**src/rtl/mul_result_buffer.sv**
```systemverilog
// ---------------------------------------------------------------------------
// mul_result_buffer: tracks multiplier issue tags and queues results in a
// credit-managed FIFO toward writeback.            Revision: 1.0
// ---------------------------------------------------------------------------
`default_nettype none

module mul_result_buffer #(
  parameter int WIDTH   = 32,
  parameter int TAG_W   = 5,
  parameter int LATENCY = 5,
  parameter int DEPTH   = 8
) (
  input  logic             clk,
  input  logic             rst_n,
  input  logic             issue_valid,
  output logic             issue_ready,
  input  logic [TAG_W-1:0] issue_tag,
  input  logic [WIDTH-1:0] mul_result,
  input  logic             mul_overflow,
  output logic             out_valid,
  input  logic             out_ready,
  output logic [WIDTH-1:0] out_result,
  output logic             out_overflow,
  output logic [TAG_W-1:0] out_tag
);

  localparam int C_CNT_W = $clog2(DEPTH + 1);
  localparam int C_PTR_W = (DEPTH > 1) ? $clog2(DEPTH) : 1;
  localparam logic [C_PTR_W-1:0] C_LAST_PTR = C_PTR_W'(DEPTH - 1);
  localparam logic [C_CNT_W:0]   C_DEPTH    = (C_CNT_W + 1)'(DEPTH);

  logic [LATENCY-1:0] r_pipe_v;
  logic [TAG_W-1:0]   r_pipe_tag [LATENCY];

  logic [WIDTH-1:0]   r_mem_result [DEPTH];
  logic               r_mem_ovf    [DEPTH];
  logic [TAG_W-1:0]   r_mem_tag    [DEPTH];

  logic [C_PTR_W-1:0] r_wr_ptr;
  logic [C_PTR_W-1:0] r_rd_ptr;
  logic [C_CNT_W-1:0] r_count;

  logic [C_CNT_W-1:0] w_inflight;
  logic               w_accept;
  logic               w_push;
  logic               w_pop;

  function automatic logic [C_PTR_W-1:0] f_next(input logic [C_PTR_W-1:0] p);
    return (p == C_LAST_PTR) ? '0 : p + C_PTR_W'(1);
  endfunction

  // Credit uses registered state only, so a same-cycle pop never frees a slot early.
  always_comb begin
    w_inflight = '0;
    for (int i = 0; i < LATENCY; i++) begin
      w_inflight = w_inflight + C_CNT_W'(r_pipe_v[i]);
    end
  end

  assign issue_ready = ({1'b0, w_inflight} + {1'b0, r_count}) < C_DEPTH;
  assign w_accept    = issue_valid && issue_ready;
  assign w_push      = r_pipe_v[LATENCY-1];
  assign w_pop       = out_valid && out_ready;

  always_ff @(posedge clk or negedge rst_n) begin
    if (!rst_n) begin
      r_pipe_v <= '0;
      for (int i = 0; i < LATENCY; i++) begin
        r_pipe_tag[i] <= '0;
      end
    end else begin
      r_pipe_v      <= {r_pipe_v[LATENCY-2:0], w_accept};
      r_pipe_tag[0] <= w_accept ? issue_tag : '0;
      for (int i = 1; i < LATENCY; i++) begin
        r_pipe_tag[i] <= r_pipe_tag[i-1];
      end
    end
  end

  always_ff @(posedge clk or negedge rst_n) begin
    if (!rst_n) begin
      r_wr_ptr <= '0;
      r_rd_ptr <= '0;
      r_count  <= '0;
    end else begin
      if (w_push) r_wr_ptr <= f_next(r_wr_ptr);
      if (w_pop)  r_rd_ptr <= f_next(r_rd_ptr);
      case ({w_push, w_pop})
        2'b10:   r_count <= r_count + C_CNT_W'(1);
        2'b01:   r_count <= r_count - C_CNT_W'(1);
        default: r_count <= r_count;
      endcase
    end
  end

  // Storage needs no reset: the head is gated by out_valid.
  always_ff @(posedge clk) begin
    if (w_push) begin
      r_mem_result[r_wr_ptr] <= mul_result;
      r_mem_ovf[r_wr_ptr]    <= mul_overflow;
      r_mem_tag[r_wr_ptr]    <= r_pipe_tag[LATENCY-1];
    end
  end

  assign out_valid    = (r_count != '0);
  assign out_result   = out_valid ? r_mem_result[r_rd_ptr] : '0;
  assign out_overflow = out_valid ? r_mem_ovf[r_rd_ptr]    : 1'b0;
  assign out_tag      = out_valid ? r_mem_tag[r_rd_ptr]    : '0;

endmodule

`default_nettype wire
```
**config.mk**
```make
export PLATFORM = ihp-sg13g2
export DESIGN_NAME = mul_result_buffer
export DESIGN_NICKNAME = d
export VERILOG_FILES = /design/src/rtl/mul_result_buffer.sv
export SDC_FILE = /design/constraint.sdc
export NUM_CORES = 1
export LEC_CHECK = 0
export BUFFER_PORTS_ARGS = -buffer_cell sg13g2_buf_4
export CORE_MARGIN = 20
export CORE_UTILIZATION = 60
export CTS_CLUSTER_SIZE = 4
export DETAILED_ROUTE_END_ITERATION = 10
export PLACE_DENSITY = 0.82
export SLEW_MARGIN = 10
export SYNTH_ARGS = -nofsm -noshare
export SYNTH_HDL_FRONTEND = slang
export SYNTH_SLANG_ARGS = --single-unit
```
**constraint.sdc**
```tcl
create_clock -name clk -period 2.55 [get_ports clk]
set_clock_uncertainty 0.05 [all_clocks]
set_input_delay 0 -clock clk [delete_from_list [all_inputs] [get_ports clk]]
set_output_delay 0 -clock clk [all_outputs]
set_load 0.005 [all_outputs]
```
After elaboration in Yosys (flattened, before gate mapping). Memory sizes are Yosys's and may differ from the RTL's. Cells that the tools add are included.

Add/sub/neg operators: 9. Order comparisons: 1. Reduce and logical (&&, ||, !) cells: 4. Muxes and demuxes: 9. Eq/ne operators: 4.

Operator list (number): $mux 32 (1); $mux 5 (2); $pmux 4 s2 (1); $add 3x1->3 const B (2); $eq 3x3->1 const B (2); $mux 3 (2); $add 4x4->5 (1); $lt 5x4->1 const B (1); $add 3x1->4 (1); $add 4x1->4 (1); $add 4x1->4 const B (1); $reduce_bool 4->1 (1); $sub 4x1->4 const B (1); $add 2x1->3 (1); $mux 1 (3); $add 1x1->2 (1); $eq 2x1->1 const B (1); $eq 2x2->1 const B (1); $logic_and 1x1->1 (2); $reduce_bool 2->1 (1).

Output and inout bits: 40. Bits in writable memories: 304. Flip-flop bits (word level): 40. Memories: 3. Word-level logic and storage cells: 39.

Memory list: r_mem_result (words 8, bits a word 32, rd ports 1, clocked after Yosys merged registers in 0, write ports 1, line 35) `logic [WIDTH-1:0] r_mem_result [DEPTH];`; r_mem_tag (words 8, bits a word 5, rd ports 1, clocked after Yosys merged registers in 0, write ports 1, line 37) `logic [TAG_W-1:0] r_mem_tag [DEPTH];`; r_mem_ovf (words 8, bits a word 1, rd ports 1, clocked after Yosys merged registers in 0, write ports 1, line 36) `logic r_mem_ovf [DEPTH];`.

Longest topological paths before layout. Gate-level depths: netlist of run 1.

Depth after elaboration: 8. Depth in mapped cells: 7. Mapped depth without buffers: 5.

Worst setup path after synthesis of run 1. OpenSTA, ideal clock, no wires.

Path type: flip-flop to flip-flop. From: reg r_wr_ptr[0]. To: mem r_mem_result[6][11]. Cell stages (with the launch flop): 8. Buffers on the path: 4. Setup slack: 1.488 ns. Arrival: 0.890 ns. Library setup time: 0.122 ns. Cells stage by stage: dfrbpq_1 buf_2 nor2_1 and3_1 buf_1 buf_8 buf_8 mux2_1.

RTL lines: start: declaration (line 39) `logic [C_PTR_W-1:0] r_wr_ptr;`; start signal: assignment (line 86) `if (w_push) r_wr_ptr <= f_next(r_wr_ptr);`; end: declaration (line 35).

No word-level cell before the write port.

Worst setup path in the final report of run 1.
From: reg r_rd_ptr[0]. To: out out_result[10].

Word-level cells in the longest chain between the ends: 2.

Ends and longest elaborated chain: start: declaration (line 40) `logic [C_PTR_W-1:0] r_rd_ptr;`; start signal: assignment (line 87) `if (w_pop) r_rd_ptr <= f_next(r_rd_ptr);`; $mem_v2 8x32; $mux 32 (line 106) `assign out_result = out_valid ? r_mem_result[r_rd_ptr] : '0;`; end: declaration (line 22) `output logic [WIDTH-1:0] out_result,`.

Every way passes these cells.

==> metrics.yaml, run 1 <==
synth_area_per_cell_um2: 27.3
syn-instance-count: 1033
io_buffer_count: 81
ir_drop_uv: 7440
start_util: 0.616
drc: 0
violations: "max-fanout violations"
r2r_slack_ns: 0.76
hp-class: "in2async"
cp-start-kind: "register"
crit_slowest_cell: "buf_1"
crit_required_ns: 2.50
timing.slew.headroom: 0.783
r2r_end: "r_pipe_tag[24]"
path_cells: "buf_2, buf_1, mux4_1, nand2b_1, a21oi_1, buf_4"
antenna_found_initial: 0
ys_seq_elements: 344
ys_warn_count: 1
fin_util: 0.808
clock_sinks: 344
die_w_um: 257
ctsResizeCount: 0
dieHeight_um: 257
path_max_fanout: 8
antenna_cells: 0
cp_slowest_stage_delay_ns: 0.37
fin_crit_sh: 0.796
timing_worst_setup_path_type: "reg2out"
yosys_most_used_dff: "dfrbpq_1"
cts.path.max_buffers: 3
finalHoldViolations: 0
place_congestion: 0.483
synth_top_area_share: 0.597
wl_per_cell_um: 33.6
final_nets: 1595
via_per_inst: 6.08
setup_viol: 0
cts_tree: "done"
grt_pass1_vias: 10395
final_cell_mix: "dfrbpq_1, mux2_1, tiehi"
dp.cells: 1402
maxSlewViolCount: 0
insertion_delay_ns: 0.40
numCtsBuffers: 103
netlist_area_mm2: 0.0282
period_minus_slack_ns: 2.03
synth_top_area_cell: "dfrbpq_1"
leakage_nw: 944
status: "complete, but fails checks"
num_rows: 56
busiest_layer: "Metal2"
io_pins: 82
fanout_violations: 1
ff_latch_area_mm2: 0.0169
final_common_cell: "dfrbpq_1"
first_pass_iters: 5
htreeDepth: 4
cts-root-buf: "buf_8"
finalPower_mw: 27.2
vias: 9488
drtIter0Drc: 520
grt_overflow: 0
grt_pass1_wl_mm: 79.9
area_growth_pct: 31.1
startpoint: "r_rd_ptr[0]"
fin_area_mm2: 0.0370
tns_ns: 0
ant_nets: 0
multi_input_area_mm2: 0.0101
end_kind: "output port"
yosysSeqAreaShare: 0.597
use_metal2: 0.282
grt_max_degree: 17
place.detailed.hpwl_mm: 32.5
yosys-top-cells-area: "dfrbpq_1, mux2_1, mux4_1"
grtUsagemetal4: 0.00305
powerDensity_mw_per_mm2: 734
cts_hold_buf: 46
drv_cap: 0
track_usage: 0.105
fmax_ghz: 0.493
placed_area_mm2: 0.0311
worst_r2r_path_depth: 7
cts_setup_buffers: 0
die_area_mm2: 0.0660
tightest_slew_ns: 0.544
cp.arrival_ns: 1.98
core-area_mm2: 0.0458
tap_cells: 0
postRouteWirelength_mm: 52.4
drive_gt1_frac: 0.132
instances_no_fill: 1561
use_metal3: 0.149
rsz0062_at_grt: "no"
r2r_start: "r_count[0]"
fill_cells: 1387
synth_cell_types: 31
path_clk_slew_ns: 0.02
## worst max-delay path by stage
stage | slack, ns | depth (start not counted) | endpoint
global route | 0.38 | 6 | out_result[10]
CTS | 0.52 | 6 | out_result[10]
detailed placement | 0.81 | 7 | r_mem_result[6][24]
global placement | 0.88 | 7 | r_mem_result[6][24]
floorplan | 1.49 | 7 | r_mem_result[6][11]
finish | 0.52 | 6 | out_result[10]
## kinds of logic (layout without fill, tap and decap cells)
| kind of cell | after synthesis | count (layout) | synth area share |
|---|---|---|---|
| multiplexers | 380 | 380 | 0.298 |
| flip-flops | 344 | 344 | 0.597 |
| AND/OR/NAND/NOR | 126 | 126 | 0.0397 |
| buffers and inverters | 122 | 347 | 0.0430 |
| AO/OA/AOI/OAI | 49 | 49 | 0.0160 |
| XOR/XNOR | 11 | 11 | 0.00566 |
| other | 1 | 304 | 0.000257 |
## where the power goes
group | switching (mW) | internal [mW]
registers | 1.07 | 10.8
logic | 2.53 | 4.10
clock network | 2.26 | 6.37
total | 5.86 | 21.3
## worst max-delay path: cells and delay by family, from the launching register on
| kind | cells | cell delay, ns |
|---|---|---|
| DFF | 1 | 0.34 |
| buffers and inverters | 3 | 0.75 |
| AOI/OAI and AO/OA | 1 | 0.15 |
| and+or+nand+nor | 1 | 0.07 |
| muxes | 1 | 0.27 |
## cell usage after synthesis, types with 2 or more instances
master	number
nand4_1	2
buf_4	18
mux2_1	304
nand3b_1	2
a21oi_1	43
nand3_1	5
dfrbpq_1	344
buf_8	10
nand2b_1	42
nand2_1	46
o21ai_1	4
buf_1	60
nor2b_1	3
buf_2	26
nor2_2	3
nor2_1	6
and4_1	2
mux4_1	76
inv_1	8
nor4_2	2
xor2_1	4
nor3_1	7
and3_1	2
xnor2_1	7
## cell type report
cell class	instances	area share
flip-flops and latches	344	0.455
multi-input cells	566	0.274
clock buffers	113	0.138
repair buffers	226	0.0717
tie cells	304	0.0596
inverters	8	0.00118
## stage by stage
stage	setup slack, ns	hold WS (ns)
3_3_place_gp	0.880	0.106
2_1_floorplan	1.49	0.0376
5_1_grt	0.380	0.0881
4_1_cts	0.520	0.103
3_5_place_dp	0.811	0.108
6_report	0.520	0.120
## sequential cells by signal (all words and copies together) (netlist names)
signal and cells:
r_mem_result 256, r_mem_tag 40, r_pipe_tag 25, r_mem_ovf 8
r_pipe_v 5, r_count 4, r_rd_ptr 3, r_wr_ptr 3
## per-layer routing
metal	vias to the layer above	wire length, µm
Metal1	4812	-
Metal2	4432	30200
Metal3	240	20500
Metal4	4	1680
Metal5	-	9
No activity file was read; power rests on OpenSTA's default activity.
==> run 2: changes to the inputs <==
--- a/config.mk
+++ b/config.mk
@@ -5,6 +5,7 @@
 export SDC_FILE = /design/constraint.sdc
 export NUM_CORES = 1
 export LEC_CHECK = 0
+export ABC_AREA = 1
 export BUFFER_PORTS_ARGS = -buffer_cell sg13g2_buf_4
 export CORE_MARGIN = 20
 export CORE_UTILIZATION = 60
==> constraint.sdc (replaced) <==
create_clock -name clk -period 1.9 [get_ports clk]
set_clock_uncertainty 0.05 [all_clocks]
set_input_delay 0 -clock clk [delete_from_list [all_inputs] [get_ports clk]]
set_output_delay 0 -clock clk [all_outputs]
set_load 0.005 [all_outputs]
==> metrics.yaml, run 2 <==
status: "complete, but fails checks"
violations: "max-fanout violations"
crit_path_frequent_cell: "buf_4"
synth_cell_types: 26  # -16%
area_growth_pct: 32.7
hp-class: "in2async"
drtIter0Drc: 903  # +74%
crit_slowest_cell: "dfrbpq_1"
place.detailed.hpwl_mm: 38.9  # +19%
postRouteWirelength_mm: 58.8  # +12%
grt_pass1_vias: 13413  # +29%
fin_hold_ws_ns: 0.129  # +0.00908 ns
period_minus_slack_ns: 1.76
vias: 13550  # +43%
yosys_most_used_dff: "dfrbpq_1"
ys_top_cells_by_count: "dfrbpq_1, nand2_1, o21ai_1"
drive_gt1_frac: 0.107  # -0.0249
timing.slew.headroom: 0.858  # +0.0747
pre_cts_slack_ns: 0.493  # -0.317 ns
final_nets: 2303  # +44%
grt_overflow: 0  # unchanged
fin_util: 0.822  # +0.0149
path_max_fanout: 8  # unchanged
ant_nets: 0  # unchanged
tightest_slew_ns: 0.357  # -0.187 ns
num_rows: 56  # unchanged
timing_worst_setup_path_type: "reg2out"
cp.arrival_ns: 1.71  # -0.27 ns
fin_crit_sh: 0.927
synth_top_area_cell: "dfrbpq_1"
yosys-top-cells-area: "dfrbpq_1, o21ai_1, nand2_1"
fmax_ghz: 0.568
finalHoldViolations: 0  # unchanged
antenna_found_initial: 0  # unchanged
setup_viol: 0  # unchanged
tap_cells: 0  # unchanged
drv_cap: 0  # unchanged
path_clk_slew_ns: 0.02  # about the same
fin_area_mm2: 0.0379  # +2.3%
cts_tree: "done"
dp.cells: 2110  # +50%
fill_cells: 1563  # +13%
die_w_um: 258  # +0.47%
tns_ns: 0  # unchanged
die_area_mm2: 0.0666  # +0.93%
ir_drop_uv: 9870  # +33%
cts-root-buf: "buf_8"
wl_per_cell_um: 25.9  # -23%
multi_input_area_mm2: 0.00998  # -1.6%
grt_max_degree: 17  # unchanged
finalPower_mw: 35.7  # +31%
place_congestion: 0.495  # +2.6%
first_pass_iters: 4  # -1
start_util: 0.620  # +0.00406
syn-instance-count: 1659  # +61%
ys_seq_elements: 344  # unchanged
crit_required_ns: 1.85  # -0.65 ns
insertion_delay_ns: 0.40  # about the same
io_buffer_count: 81  # unchanged
clock_sinks: 344  # unchanged
htreeDepth: 4  # unchanged
maxSlewViolCount: 0  # unchanged
yosysSeqAreaShare: 0.591  # -0.00650
ys_warn_count: 1  # unchanged
final_common_cell: "dfrbpq_1"
via_per_inst: 5.97  # -1.7%
powerDensity_mw_per_mm2: 942  # +28%
synth_area_per_cell_um2: 17.2  # -37%
regMostFlops: "r_mem_result"
cp_slowest_stage_delay_ns: 0.21  # -0.16 ns
rsz0062_at_grt: "no"
synth_top_area_share: 0.591  # -0.00650
cts.path.max_buffers: 3  # unchanged
io_pins: 82  # unchanged
end_kind: "output port"
core-area_mm2: 0.0460  # +0.44%
numCtsBuffers: 103  # unchanged
path_cells: "inv_2, nor2_1, buf_2, buf_4, buf_1, a22oi_1, nand3_1, and3_1, buf_4"
drc: 0  # unchanged
fanout_violations: 1  # unchanged
antenna_cells: 0  # unchanged
track_usage: 0.116  # +0.0111
yosysMostFrequentCell: "dfrbpq_1"
leakage_nw: 878  # -7.0%
grt_pass1_wl_mm: 92.1  # +15%
instances_no_fill: 2269  # +45%
top_regs: "r_mem_result (256), r_mem_tag (40), r_pipe_tag (25)"
final_cell_mix: "dfrbpq_1, nand2_1, tiehi"
ff_latch_area_mm2: 0.0169  # unchanged
setup_slack_ns: 0.138  # -0.382 ns
netlist_area_mm2: 0.0285  # +1.1%
placed_area_mm2: 0.0320  # +2.7%
largest_reg_flops: 256  # unchanged
cp-start-kind: "register"
dieHeight_um: 258  # +0.47%
run 2: per-layer routing:
metal / GRT usage / vias to the layer above / wire (µm)
Metal4: 0.00570 / 9 / 3110
Metal2: 0.309 / 6272 / 32300
Metal5: 0.000575 / - / 97
Metal3: 0.165 / 501 / 23300
Metal1: - / 6768 / -
run 2: timing repair:
action	4_1_cts	5_1_grt
resized for setup	1	8
cloned	0	0
hold endpoints to repair	303	0
endpoints found under the setup margin	2	20
setup buffers	0	0
hold buffers	46	0
run 2: kinds of logic (layout without fill, tap and decap cells):
logic type	Yosys count	count (layout)	share of synthesized area
flops	344	344	0.591
simple gates	737	737	0.218
xor+xnor	11	11	0.00560
compound gates	388	388	0.126
other cells	1	304	0.000254
buf+inv	178	485	0.0590
run 2: final timing paths:
path,from,to,slack [ns],cells past startpoint
min,rst_n,r_pipe_tag[11],0.13,2
max reg2reg,r_pipe_v[0],r_pipe_tag[23],0.22,9
min in group clk,r_pipe_tag[16],r_pipe_tag[11],0.14,0
min reg2reg,r_pipe_tag[16],r_pipe_tag[11],0.14,0
max in group asynchronous,rst_n,r_rd_ptr[1],1.12,4
max,r_rd_ptr[1],out_result[22],0.14,9
run 2: cell type report:
cell class,count,share of cell area
multi-input combinational,1136,0.264
timing repair buffer,318,0.0895
clock buffer,113,0.135
tie,304,0.0583
sequential,344,0.445
inverter,54,0.00844
run 2: report_power, final:
group          internal, mW  switching [mW]  total (mW)
Sequential             14.4            1.21        15.6
Combinational          3.89            4.66        8.55
Clock                  8.55            2.97        11.5
run 2: worst max-delay path: cells and delay by family, from the launching register on:
| family | cells | cell delay [ns] |
|---|---|---|
| AOI/OAI and AO/OA | 1 | 0.13 |
| buffers and inverters | 5 | 0.69 |
| DFF | 1 | 0.21 |
| and+or+nand+nor | 3 | 0.30 |
